File: src/rtl/cpu_io_responder.sv
// ---------------------------------------------------------------------------
// cpu_io_responder
//
// Responder for the I/O window (mem_a[17:16] == 2'b11) of the CPU's
// byte-wide memory bus. It sits beside the RAM in the top level and:
//   - decodes CPU reads/writes at 0x30000 / 0x30004 (offset = mem_a[3:0]),
//   - returns read data one cycle after the request (io_rd_sel marks it),
//   - buffers output bytes in a TX FIFO towards the UART,
//   - runs a free-running 32-bit clock counter with a coherent snapshot,
//   - flags the end of the program (program_done / done_flushed).
//
// Optional feature macro: IO_DROP_COUNT_EN
//   When defined, an 8-bit saturating counter of bytes dropped on a push into
//   a full FIFO is readable at 0x30008 and cleared by any write there.
//   When undefined, 0x30008 behaves like any unmapped offset.
//
// Parameters:
//   TX_DEPTH     TX FIFO entries (power of two, >= 4)
//   FULL_MARGIN  io_buffer_full asserts at occupancy >= TX_DEPTH-FULL_MARGIN
//
// Ports:
//   clk_in, rst_in        clock, asynchronous active-high reset
//   rdy_in                bus accesses accepted only while high
//   mem_a, mem_dout,      CPU address, write data, write strobe (0 = read)
//   mem_wr
//   io_rd_data, io_rd_sel read data and its valid/select, one cycle later
//   io_buffer_full        TX FIFO near-full back-pressure to the CPU
//   tx_data, tx_valid,    FIFO head towards the UART (valid/ready)
//   tx_ready
//   rx_data, rx_valid,    UART receive side; rx_pop pops the RX buffer
//   rx_pop
//   program_done          sticky end-of-program flag
//   done_flushed          program_done and TX FIFO drained
// ---------------------------------------------------------------------------
module cpu_io_responder #(
  parameter int unsigned TX_DEPTH    = 16,
  parameter int unsigned FULL_MARGIN = 4
) (
  input  logic        clk_in,
  input  logic        rst_in,
  input  logic        rdy_in,
  input  logic [31:0] mem_a,
  input  logic [7:0]  mem_dout,
  input  logic        mem_wr,
  output logic [7:0]  io_rd_data,
  output logic        io_rd_sel,
  output logic        io_buffer_full,
  output logic [7:0]  tx_data,
  output logic        tx_valid,
  input  logic        tx_ready,
  input  logic [7:0]  rx_data,
  input  logic        rx_valid,
  output logic        rx_pop,
  output logic        program_done,
  output logic        done_flushed
);

  localparam int unsigned PTR_W = $clog2(TX_DEPTH);
  localparam logic [PTR_W:0] DEPTH_C     = (PTR_W+1)'(TX_DEPTH);
  localparam logic [PTR_W:0] FULL_THRESH = (PTR_W+1)'(TX_DEPTH - FULL_MARGIN);

  // Bus decode
  logic       io_hit;
  logic       wr_access;
  logic       rd_access;
  logic [3:0] offset;
  logic       unused_addr_bits;

  // Clock counter and snapshot
  logic [31:0] clk_cnt;
  logic [31:0] snapshot;

  // TX FIFO
  logic [7:0]       fifo_mem [TX_DEPTH];
  logic [PTR_W-1:0] wr_ptr;
  logic [PTR_W-1:0] rd_ptr;
  logic [PTR_W-1:0] rd_ptr_inc;
  logic [PTR_W:0]   count;
  logic [PTR_W:0]   count_next;
  logic             full;
  logic             push_req;
  logic [7:0]       push_byte;
  logic             push_ok;
  logic             pop;
  logic [7:0]       head_next;

  // Read path
  logic [7:0] rd_byte;
  logic [7:0] drop_rd;

  assign io_hit    = rdy_in && (mem_a[17:16] == 2'b11);
  assign wr_access = io_hit && mem_wr;
  assign rd_access = io_hit && !mem_wr;
  assign offset    = mem_a[3:0];

  // Only bits [17:16] and [3:0] take part in the decode.
  assign unused_addr_bits = ^{mem_a[31:18], mem_a[15:4]};

  // Free-running cycle counter; wraps naturally at 32 bits and ignores rdy_in.
  always_ff @(posedge clk_in or posedge rst_in) begin
    if (rst_in) begin
      clk_cnt <= 32'h0;
    end else begin
      clk_cnt <= clk_cnt + 32'h1;
    end
  end

  // Write decode: 0x30000 pushes non-zero bytes, 0x30004 always pushes a
  // 0x00 terminator so the UART side sees the end of output.
  always_comb begin
    push_req  = 1'b0;
    push_byte = 8'h00;
    if (wr_access) begin
      case (offset)
        4'h0: begin
          if (mem_dout != 8'h00) begin
            push_req  = 1'b1;
            push_byte = mem_dout;
          end
        end
        4'h4: begin
          push_req  = 1'b1;
          push_byte = 8'h00;
        end
        default: begin
          push_req  = 1'b0;
          push_byte = 8'h00;
        end
      endcase
    end
  end

  assign tx_valid       = (count != '0);
  assign full           = (count == DEPTH_C);
  assign io_buffer_full = (count >= FULL_THRESH);
  assign done_flushed   = program_done && (count == '0);
  assign pop            = tx_valid && tx_ready;
  // A pop in the same cycle frees the slot, so a push into a full FIFO
  // still lands when the UART is draining.
  assign push_ok        = push_req && (!full || pop);
  assign rd_ptr_inc     = rd_ptr + PTR_W'(1);

  always_comb begin
    count_next = count;
    case ({push_ok, pop})
      2'b10:   count_next = count + (PTR_W+1)'(1);
      2'b01:   count_next = count - (PTR_W+1)'(1);
      default: count_next = count;
    endcase
  end

  // tx_data is a register that always holds the current head, so it is stable
  // while the UART stalls. After a pop the new head is the next stored entry,
  // or the byte being pushed this cycle when the FIFO held only one entry.
  always_comb begin
    head_next = tx_data;
    if (pop) begin
      if (count > (PTR_W+1)'(1)) begin
        head_next = fifo_mem[rd_ptr_inc];
      end else if (push_ok) begin
        head_next = push_byte;
      end
    end else if ((count == '0) && push_ok) begin
      head_next = push_byte;
    end
  end

  // FIFO storage carries no reset; the pointers and count define validity.
  always_ff @(posedge clk_in) begin
    if (push_ok) begin
      fifo_mem[wr_ptr] <= push_byte;
    end
  end

  // FIFO pointers, occupancy and the registered head byte.
  always_ff @(posedge clk_in or posedge rst_in) begin
    if (rst_in) begin
      wr_ptr  <= '0;
      rd_ptr  <= '0;
      count   <= '0;
      tx_data <= 8'h00;
    end else begin
      if (push_ok) begin
        wr_ptr <= wr_ptr + PTR_W'(1);
      end
      if (pop) begin
        rd_ptr <= rd_ptr_inc;
      end
      count   <= count_next;
      tx_data <= head_next;
    end
  end

  // Sticky end-of-program flag.
  always_ff @(posedge clk_in or posedge rst_in) begin
    if (rst_in) begin
      program_done <= 1'b0;
    end else if (wr_access && (offset == 4'h4)) begin
      program_done <= 1'b1;
    end
  end

`ifdef IO_DROP_COUNT_EN
  logic [7:0] drop_cnt;
  logic       push_drop;
  logic       drop_clr;

  assign push_drop = push_req && full && !pop;
  assign drop_clr  = wr_access && (offset == 4'h8);

  // Saturating count of bytes lost to a full FIFO; any write to 0x30008 clears.
  always_ff @(posedge clk_in or posedge rst_in) begin
    if (rst_in) begin
      drop_cnt <= 8'h00;
    end else if (drop_clr) begin
      drop_cnt <= 8'h00;
    end else if (push_drop && (drop_cnt != 8'hFF)) begin
      drop_cnt <= drop_cnt + 8'h01;
    end
  end

  assign drop_rd = drop_cnt;
`else
  assign drop_rd = 8'h00;
`endif

  // The RX buffer is popped in the request cycle so the byte it presents now
  // is the one returned next cycle. Held off during reset.
  assign rx_pop = rd_access && (offset == 4'h0) && rx_valid && !rst_in;

  // Read mux. Byte 0 of the counter comes straight from the live counter,
  // which is the same value latched into the snapshot on that edge; bytes
  // 1..3 come from the snapshot so a 4-byte load is coherent.
  always_comb begin
    rd_byte = 8'h00;
    case (offset)
      4'h0:    rd_byte = rx_valid ? rx_data : 8'h00;
      4'h4:    rd_byte = clk_cnt[7:0];
      4'h5:    rd_byte = snapshot[15:8];
      4'h6:    rd_byte = snapshot[23:16];
      4'h7:    rd_byte = snapshot[31:24];
      4'h8:    rd_byte = drop_rd;
      default: rd_byte = 8'h00;
    endcase
  end

  // Registered read response; io_rd_data holds between reads.
  always_ff @(posedge clk_in or posedge rst_in) begin
    if (rst_in) begin
      io_rd_data <= 8'h00;
      io_rd_sel  <= 1'b0;
      snapshot   <= 32'h0;
    end else begin
      io_rd_sel <= rd_access;
      if (rd_access) begin
        io_rd_data <= rd_byte;
        if (offset == 4'h4) begin
          snapshot <= clk_cnt;
        end
      end
    end
  end

endmodule

File: config.mk
export PLATFORM = ihp-sg13g2
export DESIGN_NAME = cpu_io_responder
export DESIGN_NICKNAME = d
export VERILOG_FILES = /design/src/rtl/cpu_io_responder.sv
export SDC_FILE = /design/constraint.sdc
export NUM_CORES = 1
export LEC_CHECK = 0
export BUFFER_PORTS_ARGS = -buffer_cell sg13g2_buf_2
export CAP_MARGIN = 20
export CORE_UTILIZATION = 50
export DETAILED_ROUTE_END_ITERATION = 10
export PLACE_DENSITY = 0.7
export SETUP_SLACK_MARGIN = 0.5
export SYNTH_ARGS = -nofsm -noshare
export SYNTH_HDL_FRONTEND = slang
export SYNTH_SLANG_ARGS = --single-unit
File: constraint.sdc
create_clock -name clk_in -period 5.7 [get_ports clk_in]
set_clock_uncertainty 0.1 [all_clocks]
set_input_delay 0.855 -clock clk_in [delete_from_list [all_inputs] [get_ports clk_in]]
set_output_delay 0.855 -clock clk_in [all_outputs]
set_load 0.005 [all_outputs]
## After elaboration in Yosys (flattened, before gate mapping)

Memory sizes are Yosys's and may differ from the RTL's.
Cells that the tools add are included.

- Bits of input ports: 54
- Register bits: 95
- Bits in writable memories: 128
- Memories: 1

Memories:

| name | depth | bits a word | read ports | clocked after Yosys merged registers in | write ports | line | source |
|---|---|---|---|---|---|---|---|
| fifo_mem | 16 | 8 | 1 | 0 | 1 | 74 | `logic [7:0] fifo_mem [TX_DEPTH];` |

- Order comparisons: 2
- $add $sub $neg: 5
- Eq/ne operators: 9
- Mux-type cells: 15
- Reduce and logical (&&, ||, !) cells: 23

Operators by type and width:

| operator | count |
|---|---|
| $mux 8 | 8 |
| $pmux 8 s5 | 1 |
| $add 32x1->32 const B | 1 |
| $eq 4x3->1 const B | 4 |
| $logic_and 1x1->1 | 11 |
| $pmux 5 s2 | 1 |
| $add 4x1->4 const B | 2 |
| $reduce_bool 8->1 | 1 |
| $add 5x1->5 const B | 1 |
| $eq 5x5->1 const B | 1 |
| $ge 5x4->1 const B | 1 |
| $gt 5x1->1 const B | 1 |
| $logic_not 5->1 | 1 |
| $reduce_bool 5->1 | 1 |
| $sub 5x1->5 const B | 1 |
| $eq 2x2->1 const B | 2 |
| $logic_not 4->1 | 1 |
| $mux 1 | 4 |
| $reduce_and 2->1 | 2 |
| $reduce_bool 2->1 | 2 |
| $logic_not 1->1 | 3 |
| $ne 3x2->1 const B | 1 |
| $eq 2x1->1 const B | 1 |
| $pmux 1 s2 | 1 |
| $logic_or 1x1->1 | 1 |

## Logic depth before layout (Yosys ltp)

Gate-level depths: netlist of run 1.

- Depth in word-level cells: 8
- Depth in mapped cells: 11

## Worst setup path after synthesis of run 1

Ideal clock, no wire load.

- Path kind: input to output
- From: input port rst_in
- To: output port rx_pop
- Required time: 4.745 ns
- Slack: 2.299 ns
- Stages: 2
- Arrival: 2.446 ns
- Cell sequence: inv_1 -> and3_1

- Word-level cells in the longest chain between the ends: 2

RTL lines:

| element | line | source |
|---|---|---|
| start, declared | 40 | `input logic rst_in,` |
| $logic_not 1->1 (no line) | n/a |  |
| $logic_and 1x1->1 | 229 | `assign rx_pop = rd_access && (offset == 4'h0) && rx_valid && !rst_in;` |
| end, declared | 53 | `output logic rx_pop,` |

Every way passes these cells.

## Worst setup path in the final report of run 1

- From: input port rdy_in
- To: output port rx_pop

- Word-level cells in the longest chain between the ends: 5

RTL lines:

| element | line | source |
|---|---|---|
| start, declared | 41 | `input logic rdy_in,` |
| $logic_and 1x1->1 | 91 | `assign io_hit = rdy_in && (mem_a[17:16] == 2'b11);` |
| $logic_and 1x1->1 | 93 | `assign rd_access = io_hit && !mem_wr;` |
| $logic_and 1x1->1 (3 in a row) | 229 |  |

Every way passes these cells.

==> results of run 1 <==
## cell type report
cell class,count,area share (%)
multi-input combinational,651,33.7
clock inverter,1,0.0256
inverter,16,0.409
clock buffer,33,6.52
tie,128,4.36
sequential,215,49.5
timing repair buffer,148,5.46
## registers in the layout, indices dropped and copies added (netlist names)
register,cells
clk_cnt,32
count,5
fifo_mem,128
io_rd_data,8
io_rd_sel,1
program_done,1
rd_ptr,4
snapshot,24
tx_data,8
wr_ptr,4
## worst reg2reg max path, delay by kind of cell (launching register included)
family,cells,stage delay [ns]
and+or+nand+nor,4,0.45
AOI/OAI and AO/OA,2,0.24
DFF,1,0.34
buffers and inverters,3,0.86
## through the flow
step | total power, W | setup WS (ns) | instances | utilization, %
after CTS | 0.00402 | 3.28 | 1192 | 56.4
final | 0.00401 | 3.27 | 1192 | 56.4
after global routing | 0.00414 | 3.21 | 1192 | 56.4
after floorplan | 0.00269 | 2.30 | 1103 | -
after global placement | 0.00282 | 3.06 | 1158 | 52.7
after detailed placement | 0.00283 | 3.04 | 1158 | 52.7
## cell families (layout without fill, tap and decap cells)
logic type / count (synthesis) / count (layout) / synth area share [%]
mux: 69 / 69 / 9.19
compound gates: 199 / 199 / 9.69
simple gates: 341 / 341 / 15.2
flops: 215 / 215 / 54.7
buf+inv: 109 / 198 / 7.99
xor+xnor: 42 / 42 / 3.17
other cells: 1 / 128 / 0.0377
## cells in the final DEF (no fill, tap or decap), types with 6 or more instances in the layout
master | netlist | final
sg13g2_nor2b_1 | 16 | 16
sg13g2_and2_1 | 19 | 19
sg13g2_buf_2 | 19 | 49
sg13g2_mux2_1 | 43 | 43
sg13g2_buf_1 | 24 | 99
sg13g2_nand3_1 | 17 | 17
sg13g2_xor2_1 | 8 | 8
sg13g2_nor2_1 | 37 | 37
sg13g2_nand4_1 | 11 | 11
sg13g2_tiehi | 1 | 128
sg13g2_o21ai_1 | 145 | 145
sg13g2_a22oi_1 | 19 | 19
sg13g2_nand2_2 | 6 | 6
sg13g2_nand2b_1 | 11 | 11
sg13g2_buf_16 | 2 | 28
sg13g2_or3_1 | 10 | 10
sg13g2_nor3_1 | 24 | 24
sg13g2_inv_1 | 16 | 17
sg13g2_xnor2_1 | 34 | 34
sg13g2_a21oi_1 | 29 | 29
sg13g2_dfrbpq_1 | 215 | 215
sg13g2_nand2_1 | 161 | 161
sg13g2_mux4_1 | 26 | 26
## power breakdown
part,switching [W],internal (W)
clock,0.000419,0.000774
combinational,0.000312,0.000325
sequential,0.0000483,0.00213
## metal layers
metal | global-route usage (%) | part of all wire, % | wire length (microns)
Metal3 | 12.7 | 45 | 14200
Metal4 | 0 | 2.1 | 643
Metal5 | 0 | 0 | 0
Metal2 | 18.8 | 52 | 16300
## Yosys cell counts, drive strengths merged
| cell | number | area share (%) |
|---|---|---|
| a21o | 3 | 0.20 |
| a21oi | 29 | 1.4 |
| a221oi | 3 | 0.23 |
| a22oi | 19 | 1.1 |
| and2 | 19 | 0.89 |
| and3 | 5 | 0.33 |
| and4 | 6 | 0.47 |
| buf | 93 | 7.5 |
| dfrbpq | 215 | 55 |
| inv | 16 | 0.45 |
| mux2 | 43 | 4.1 |
| mux4 | 26 | 5.1 |
| nand2 | 167 | 6.4 |
| nand2b | 12 | 0.59 |
| nand3 | 17 | 0.80 |
| nand3b | 5 | 0.33 |
| nand4 | 11 | 0.62 |
| nor2 | 37 | 1.4 |
| nor2b | 16 | 0.75 |
| nor3 | 25 | 1.2 |
| nor4 | 6 | 0.40 |
| o21ai | 145 | 6.8 |
| or3 | 12 | 0.81 |
| or4 | 3 | 0.23 |
| tiehi | 1 | 0.038 |
| xnor2 | 34 | 2.6 |
| xor2 | 8 | 0.60 |
## worst max path at each step
| stage | slack (ns) | startpoint | depth (start not counted) | endpoint |
|---|---|---|---|---|
| 2_1_floorplan | 2.30 | rst_in | 2 | rx_pop |
| 3_3_place_gp | 3.06 | mem_wr | 9 | fifo_mem[8][4] |
| 3_5_place_dp | 3.04 | mem_wr | 8 | fifo_mem[8][4] |
| 4_1_cts | 3.28 | rdy_in | 5 | rx_pop |
| 5_1_grt | 3.21 | mem_wr | 8 | fifo_mem[14][5] |
| 6_report | 3.27 | rdy_in | 5 | rx_pop |
==> summary.txt, run 1 <==
Timing
  • Setup-violating endpoint count in the final report: 0
  • Setup repair after global routing missed its margin: no
  • Worst slew margin relative to its limit: a little under nine tenths
  • Final worst path period share: 42.6%
  • Transition at the pin with the smallest max-transition slack: roughly 0.36 ns
  • Final hold viol count: 0
  • Final sum of negative setup slack: 0 ns
  • Worst hold slack: approximately 0.18 ns
  • Number of pins exceeding their max-slew limit in the final report: 0
  • Pins over their fanout limit: 0
  • Final critical delay including setup and external delays: 2.43 ns
  • Fmax: roughly 400 MHz

Pwr
  • Lkg Pwr: 1160 nW
  • Maximum VDD drop: 2.83 mV
  • PwrDens: ~190 mW/mm^2

GRT
  • Sum of overflow across all layers after global routing: 0
  • Wire length of the first global-routing pass: 49700 microns
  • Maximum number of pins on one net before global-route repair: 9
  • Global routing usage summed across all routing layers: about 7.7%
  • Vias in the first global route: 7527
  • Antenna violations before repair: 0

Detailed routing
  • Wirelength per Cell: 26.1 microns
  • Wirelength, routed: 31100 microns
  • ANT nets after route: 0
  • Vias after detailed routing: 7197
  • Detailed-routing iteration count for the pre-antenna-repair pass: 4
  • Average via count per standard cell: 6.04
  • DRC violations left: 0
  • Drt first-iter violations: 355

Setup path
  • Largest fanout on the critical path: 7
  • Flop-to-flop setup slack: 3.61 ns
  • Arrival time reported for the critical path endpoint: around 1.5 ns
  • Kind of start point of the critical path: input port
  • Capture point of the worst reg-to-reg path: tx_data[2]
  • Top Family by Delay on Critical Path: simple AND/OR/NAND/NOR gates
  • Worst reg2reg path startpoint: rd_ptr[1]
  • Depth of the worst register-to-register path: 9
  • Slowest-stage cell, CP: sg13g2_nor2_1
  • Critical Path, Cell by Cell: buf_2 > nand3_1 > nor2_1 > and3_1 > buf_2
  • Critical path start-end classification: input port to output pin
  • Crit path required time: 4.74 ns
  • Worst Path Buf+Inv: 2
  • Library cell appearing most often on the critical path: sg13g2_buf_2
  • Worst stage delay on the critical path: 0.22 ns
  • Nature of the critical path endpoint: output pin

Floorplanning
  • Io pins: 76
  • Die area: 0.0535 sq mm
  • Die Span Y: 231 microns
  • Tapcells: 0
  • Cell row count: 51
  • Core Region: 0.0378 sq mm
  • Die X-Extent: between 200 and 250 microns
  • Effective utilization at floorplan: roughly 51%

Min path
  • Worst min-delay path category: flop to flop
  • Endpoint, Worst Hold: clk_cnt[31]
  • Number of cells traversed by the worst hold path: 1
  • Critical hold path startpoint: clk_cnt[31]

Synth
  • Mean cell area of the mapped netlist: 19.7 sq um
  • Fraction of the yosys area taken by sequential cells: 54.7%
  • Count of cell types in the netlist: 37
  • Yosys warnings: 1
  • Post-synthesis cell area: around 0.019 sq mm
  • Count of state elements after synthesis: 215
  • Cell count after synthesis: between 900 and 1k

Clock tree
  • Clock insertion delay at the later pin of the skew report: 0.30 ns
  • TritonCTS Sinks: 215
  • Setup bufs post-CTS: 0
  • Clock tree from TritonCTS: done
  • Total CTS buffers: 32
  • Depth of the CTS H-tree: 2
  • Max Buffers Root-to-Sink: 3
  • Number of gates resized after cts: 0
  • Cts-stage hold buffer count: 0
  • Clock transition at the registers of the reported paths: 0.03 ns
  • Root buffer cell: sg13g2_buf_8

Placement
  • Buffers on Ports: 49
  • Total placed instance area: a little under 0.02 sq mm
  • Routability Congestion: 0.471
  • Dpl hpwl: 23800 microns

Outcome
  • Run status: completed

Layout
  • Signed area change from the synthesized netlist to the final layout: 10.5%
  • Share of post-route cells with drive strength above 1: 7.97%
  • FILL cells: between 1.5k and 2k
  • Antenna Diode Count: 0
  • Net count, final: roughly 1.2k
  • Area taken by flip-flops and latches: around 0.011 sq mm
  • Post-route cell area: 0.0213 sq mm
  • Multi-input gate area: 0.00718 sq mm

Flow run
  • Max Cap Violations: 0
No activity file was read; power rests on OpenSTA's default activity.
==> run 2, diff against run 1 <==
ABC_AREA = 1   (was unset)
PLACE_DENSITY = 0.71   (was 0.7)
clock period = 2.5 ns   (was 5.7 ns; I/O delays follow)
==> summary.txt, run 2 <==
Synth
  • Count of cell types in the netlist: 24
  • Synthesized-area fraction occupied by and/or/nand/nor cells: between 10% and 20%
  • Count of state elements after synthesis: 215
  • Flip-flop cell with the highest count after synthesis: sg13g2_dfrbpq_1
  • Post-synthesis mux area share: less than 1%
  • Top cell types by occurrence after synthesis: 215 x sg13g2_dfrbpq_1, 201 x sg13g2_nand2_1, 184 x sg13g2_o21ai_1
  • Yosys warnings: 1
  • Cell types occupying the most area after synthesis: sg13g2_dfrbpq_1 60%, sg13g2_o21ai_1 9.5%, sg13g2_nand2_1 8.3%
  • Largest family of logic cells by synthesized area: simple AND/OR/NAND/NOR gates
  • Mean cell area of the mapped netlist: ~17 sq um
  • Most common cell in the synthesized netlist: sg13g2_dfrbpq_1
  • Xor and xnor fraction of the mapped netlist area: 2.07%
  • Post-synthesis compound-gate area fraction: 16.0%
  • Post-synthesis cell area: 0.0176 sq mm
  • Cell count after synthesis: about 1.0k
  • Fraction of the yosys area taken by sequential cells: 59.9%
  • Proportion of netlist area held by the largest area contributor: 59.9%
  • Biggest area consumer among synthesized cells: sg13g2_dfrbpq_1

Timing
  • Pins over their fanout limit: 0
  • Final sum of negative setup slack: 0 ns
  • Final hold viol count: 0
  • Fmax: 422 MHz
  • Worst slew margin relative to its limit: 80.3%
  • Setup repair after global routing missed its margin: yes
  • Final worst path period share: 94.8%
  • Number of pins exceeding their max-slew limit in the final report: 0
  • Final critical delay including setup and external delays: 2.37 ns
  • Transition at the pin with the smallest max-transition slack: 0.494 ns
  • Setup-violating endpoint count in the final report: 0

Placement
  • Total placed instance area: 0.0192 sq mm
  • Buffers on Ports: between 40 and 50
  • Dpl hpwl: between 20000 and 25000 microns
  • Routability Congestion: 0.483

Floorplanning
  • Cell row count: 49
  • Tapcells: 0
  • Die area: 0.0495 sq mm
  • Core Region: 0.0347 sq mm
  • Die Span Y: 222 microns
  • Io pins: 76
  • Effective utilization at floorplan: 50.7%
  • Die X-Extent: 222 microns

GRT
  • Sum of overflow across all layers after global routing: 0
  • Vias in the first global route: 7918
  • Antenna violations before repair: 0
  • Maximum number of pins on one net before global-route repair: 9
  • Global routing usage summed across all routing layers: 9.03%
  • Wire length of the first global-routing pass: around 52000 microns

Clock tree
  • TritonCTS Sinks: between 200 and 250
  • Total CTS buffers: 32
  • Clock tree from TritonCTS: done
  • Depth of the CTS H-tree: 2
  • Clock insertion delay at the later pin of the skew report: 0.30 ns
  • Max Buffers Root-to-Sink: 3
  • Clock transition at the registers of the reported paths: 0.03 ns
  • Cts-stage hold buffer count: 0
  • Root buffer cell: sg13g2_buf_8

Setup path
  • Depth of the worst register-to-register path: 21
  • Largest fanout on the critical path: 3
  • Crit path required time: 2.58 ns
  • Nature of the critical path endpoint: flop
  • Flop-to-flop setup slack: 0.13 ns
  • Critical path start-end classification: flop to flop
  • Worst reg2reg path startpoint: clk_cnt[0]
  • Kind of start point of the critical path: flop
  • Arrival time reported for the critical path endpoint: 2.45 ns
  • Capture point of the worst reg-to-reg path: clk_cnt[14]

Outcome
  • Run status: completed

Min path
  • Critical hold path startpoint: mem_wr
  • Worst min-delay path category: input port to flop
  • Endpoint, Worst Hold: io_rd_sel
  • Number of cells traversed by the worst hold path: 2

Layout
  • Most frequent cells in the layout: 212 x sg13g2_dfrbpq_1, 199 x sg13g2_nand2_1, 184 x sg13g2_o21ai_1, 162 x sg13g2_buf_1, 128 x sg13g2_tiehi
  • FILL cells: 1730
  • Post-route cell area: 0.0214 sq mm
  • Net count, final: 1418
  • Multi-input gate area: 0.00611 sq mm
  • Top reg by flops: fifo_mem
  • Share of post-route cells with drive strength above 1: under 10%
  • Antenna Diode Count: 0
  • Max FFs per register: 128
  • Area taken by flip-flops and latches: 0.0105 sq mm
  • Signed area change from the synthesized netlist to the final layout: 21.5%
  • Regs by FF count: fifo_mem (128), clk_cnt (32), snapshot (24)
  • Most common cell after layout, fill and taps aside: sg13g2_dfrbpq_1

Detailed routing
  • Average via count per standard cell: 6.05
  • Wirelength per Cell: 25.5 microns
  • Vias after detailed routing: 8258
  • Wirelength, routed: 34700 microns
  • Drt first-iter violations: 577
  • ANT nets after route: 0
  • Detailed-routing iteration count for the pre-antenna-repair pass: 4
  • DRC violations left: 0

Pwr
  • Maximum VDD drop: 9.43 mV
  • Lkg Pwr: 958 nW
  • Power after layout: 0.00878 W
  • PwrDens: slightly above 400 mW/mm^2

Flow run
  • Max Cap Violations: 0
[run 2: area by class of cell]
| type | instances | share of cell area [%] |
|---|---|---|
| clock buffers | 33 | 6.50 |
| inverters | 79 | 2.03 |
| tie cells | 128 | 4.35 |
| repair buffers | 238 | 9.12 |
| flip-flops and latches | 215 | 49.3 |
| multi-input cells | 670 | 28.6 |
| clock inverters | 1 | 0.0255 |
[run 2: power breakdown]
part	total, W	internal, W	switching, W
Combinational	0.00115	0.000344	0.000804
Sequential	0.00490	0.00483	0.0000620
Clock	0.00273	0.00176	0.000967
Total	0.00878	0.00694	0.00183
[run 2: repair_timing]
item                       in CTS  in global routing
setup buffers                  62                 14
gates resized for setup         2                 30
setup endpoints to repair       8                107
pin swaps                       7                 10
hold endpoints to repair        0                  0
[run 2: logic make-up (layout without fill, tap and decap cells)]
kind of cell	Yosys count	in the layout
AOI/OAI and AO/OA	290	290
xor gates and xnor gates	25	25
buffers and inverters	153	351
DFF	215	215
muxes	3	3
other	1	128
and+or+nand+nor	352	352
[run 2: worst max-delay path: stages, from the launching register on]
cell	delay, ns
sg13g2_dfrbpq_2	0.19
sg13g2_nand2_2	0.06
sg13g2_nor3_2	0.12
sg13g2_nand4_1	0.11
sg13g2_buf_2	0.12
sg13g2_nor3_2	0.13
sg13g2_nand4_1	0.20
sg13g2_buf_1	0.13
sg13g2_buf_1	0.08
sg13g2_buf_1	0.08
sg13g2_buf_1	0.07
sg13g2_buf_1	0.07
sg13g2_buf_1	0.06
sg13g2_buf_1	0.07
sg13g2_buf_1	0.07
sg13g2_buf_1	0.07
sg13g2_buf_1	0.08
sg13g2_buf_1	0.07
sg13g2_buf_2	0.08
sg13g2_buf_8	0.07
sg13g2_o21ai_1	0.11
sg13g2_nor2b_1	0.12
[run 2: stage by stage]
stage	setup WS (ns)	utilization, %	hold slack [ns]	instances
after global placement	0.169	55.5	0.163	1254
final	0.130	61.6	0.128	1364
after detailed placement	0.0997	55.5	0.169	1254
after global routing	0.0256	61.6	0.111	1364
after floorplan	0.190	-	0.151	1166
after CTS	0.399	60.9	0.115	1350
[run 2: worst max-delay path by stage]
stage	startpoint	end	cells after the start
6_report	clk_cnt[0]	clk_cnt[14]	21
3_3_place_gp	clk_cnt[0]	clk_cnt[30]	13
4_1_cts	clk_cnt[1]	clk_cnt[31]	16
3_5_place_dp	clk_cnt[0]	clk_cnt[29]	12
2_1_floorplan	clk_cnt[0]	clk_cnt[29]	13
5_1_grt	clk_cnt[0]	clk_cnt[14]	21
[run 2: metal layers]
metal	routed length, microns	part of all wire (%)	global-route usage, %
Metal4	1670	4.8	0.310
Metal5	1	0.0029	0
Metal2	19000	55	23.9
Metal3	14000	40	13.1
==> run 3, diff against run 2 <==
clock period = 2.3 ns   (was 2.5 ns; I/O delays follow)
==> summary.txt, run 3 (synthesis results as in run 2) <==
Layout
  • Top reg by flops: fifo_mem
  • Max FFs per register: 128
  • Most frequent cells in the layout: 211 x sg13g2_dfrbpq_1, 189 x sg13g2_nand2_1, 184 x sg13g2_o21ai_1, 157 x sg13g2_buf_1, 128 x sg13g2_tiehi
  • Share of post-route cells with drive strength above 1: 11.9%
  • Net count, final: 1428
  • Most common cell after layout, fill and taps aside: sg13g2_dfrbpq_1
  • Signed area change from the synthesized netlist to the final layout: 22.5%
  • Regs by FF count: fifo_mem (128), clk_cnt (32), snapshot (24)
  • Antenna Diode Count: 0
  • FILL cells: about 1.8k

Timing
  • Setup-violating endpoint count in the final report: 0
  • Final hold viol count: 0
  • Pins over their fanout limit: 0
  • Final worst path period share: 98.9%
  • Worst slew margin relative to its limit: 78.5%
  • Transition at the pin with the smallest max-transition slack: roughly 0.54 ns
  • Fmax: 440 MHz
  • Setup repair after global routing missed its margin: yes
  • PnR worst setup slack: 0.0251 ns
  • Worst hold slack: 0.0950 ns
  • Number of pins exceeding their max-slew limit in the final report: 0
  • Final critical delay including setup and external delays: about 2.3 ns

GRT
  • Wire length of the first global-routing pass: around 52000 microns
  • Maximum number of pins on one net before global-route repair: 9
  • Global routing usage summed across all routing layers: under 10%
  • Antenna violations before repair: 0
  • Sum of overflow across all layers after global routing: 0
  • Vias in the first global route: 7962

Pwr
  • Lkg Pwr: ~940 nW
  • PwrDens: roughly 450 mW/mm^2
  • Maximum VDD drop: 8.17 mV

Setup path
  • Kind of start point of the critical path: flop
  • Critical path start-end classification: flop to flop
  • Nature of the critical path endpoint: flop
  • Critical Path, Cell by Cell: nand2_2 > nor3_2 > nand4_1 > buf_2 > nor3_2 > nand4_1 > buf_1 > buf_1 > buf_1 > buf_1 > buf_2 > buf_1 > buf_1 > buf_1 > buf_1 > buf_1 > buf_1 > buf_2 > buf_2 > buf_2 > o21ai_1 > nor2b_1
  • Flop-to-flop setup slack: 0.03 ns
  • Largest fanout on the critical path: 2
  • Worst stage delay on the critical path: 0.19 ns
  • Arrival time reported for the critical path endpoint: approximately 2.4 ns
  • Slowest-stage cell, CP: sg13g2_dfrbpq_2
  • Crit path required time: 2.38 ns
  • Library cell appearing most often on the critical path: sg13g2_buf_1

Clock tree
  • Depth of the CTS H-tree: 2
  • Max Buffers Root-to-Sink: 3
  • Root buffer cell: sg13g2_buf_8
  • TritonCTS Sinks: about 220
  • Clock insertion delay at the later pin of the skew report: 0.30 ns
  • Clock transition at the registers of the reported paths: approximately 0.03 ns
  • Total CTS buffers: 32
  • Clock tree from TritonCTS: done

Placement
  • Buffers on Ports: 49
  • Routability Congestion: 0.494
  • Worst Setup Slack post-DPL: around 0.009 ns
  • Dpl hpwl: 24700 microns

Floorplanning
  • Tapcells: 0
  • Die area: 0.0495 sq mm
  • Io pins: 76
  • Die Span Y: 222 microns
  • Core Region: 0.0347 sq mm
  • Effective utilization at floorplan: 50.7%
  • Die X-Extent: roughly 220 microns
  • Cell row count: 49

Detailed routing
  • Sum of Metal3 wire segment lengths after detailed routing: 13900 microns
  • Wirelength per Cell: 24.7 microns
  • Detailed-routed wire length on Metal4: between 1500 and 2000 microns
  • ANT nets after route: 0
  • Metal2 layer wirelength in the final routing: roughly 18000 microns
  • Vias after detailed routing: 8236
  • Detailed-routing iteration count for the pre-antenna-repair pass: 5
  • Wirelength, routed: 33900 microns
  • Average via count per standard cell: 5.99
  • Drt first-iter violations: 531
  • DRC violations left: 0

Outcome
  • Run status: completed

Flow run
  • Max Cap Violations: 0

Min path
  • Worst min-delay path category: input port to flop
-- run 3: power by group --
part,switching (W),internal [W]
registers,0.0000742,0.00525
clock network,0.00104,0.00192
logic,0.000879,0.000414
-- run 3: timing repair --
item / 4_1_cts / 5_1_grt
setup buffers: 40 / 38
endpoints found under the setup margin: 114 / 89
hold buffers: 0 / 0
gates resized for setup: 9 / 35
pin swaps: 3 / 15
-- run 3: per-layer routing --
| metal | vias up | share of wire (%) | track usage (%) |
|---|---|---|---|
| Metal1 | 4247 | - | - |
| Metal2 | 3715 | 53 | 22.5 |
| Metal3 | 272 | 41 | 13.5 |
| Metal4 | 2 | 5.8 | 0.674 |
| Metal5 | - | 0.0088 | 0 |
-- run 3: worst paths after layout --
kind / start / end / cells past startpoint
worst max-delay path: clk_cnt[1] / clk_cnt[14] / 22
min in group asynchronous: rst_in / io_rd_data[7] / 2
worst min register to register: clk_cnt[13] / clk_cnt[13] / 1
worst max register to register: clk_cnt[1] / clk_cnt[14] / 22
worst min-delay path: mem_wr / io_rd_sel / 2
max in group asynchronous: rst_in / snapshot[20] / 4
-- run 3: worst max-delay path: cells and delay by family, from the launching register on --
kind            cells  cell delay (ns)
flops               1             0.19
compound gates      1             0.08
buf+inv            15             1.12
simple gates        6             0.67
-- run 3: final cells by class --
type | instances | area, sq um | share of cell area, %
sequential | 215 | 10500 | 49.0
inverter | 79 | 443 | 2.06
clock inverter | 1 | 5.44 | 0.0253
clock buffer | 33 | 1390 | 6.45
tie | 128 | 929 | 4.32
multi-input combinational | 670 | 6160 | 28.6
timing repair buffer | 248 | 2060 | 9.58
-- run 3: metrics by stage --
step	instances	power, W	setup TNS [ns]	cell area (sq um)	util [%]
floorplan	1166	0.00609	-0.0289	18600	-
global placement	1262	0.00660	0	19400	55.8
detailed placement	1262	0.00661	0	19400	55.8
CTS	1336	0.00956	0	21100	60.7
global route	1374	0.00988	-0.218	21500	62.1
finish	1374	0.00958	0	21500	62.1
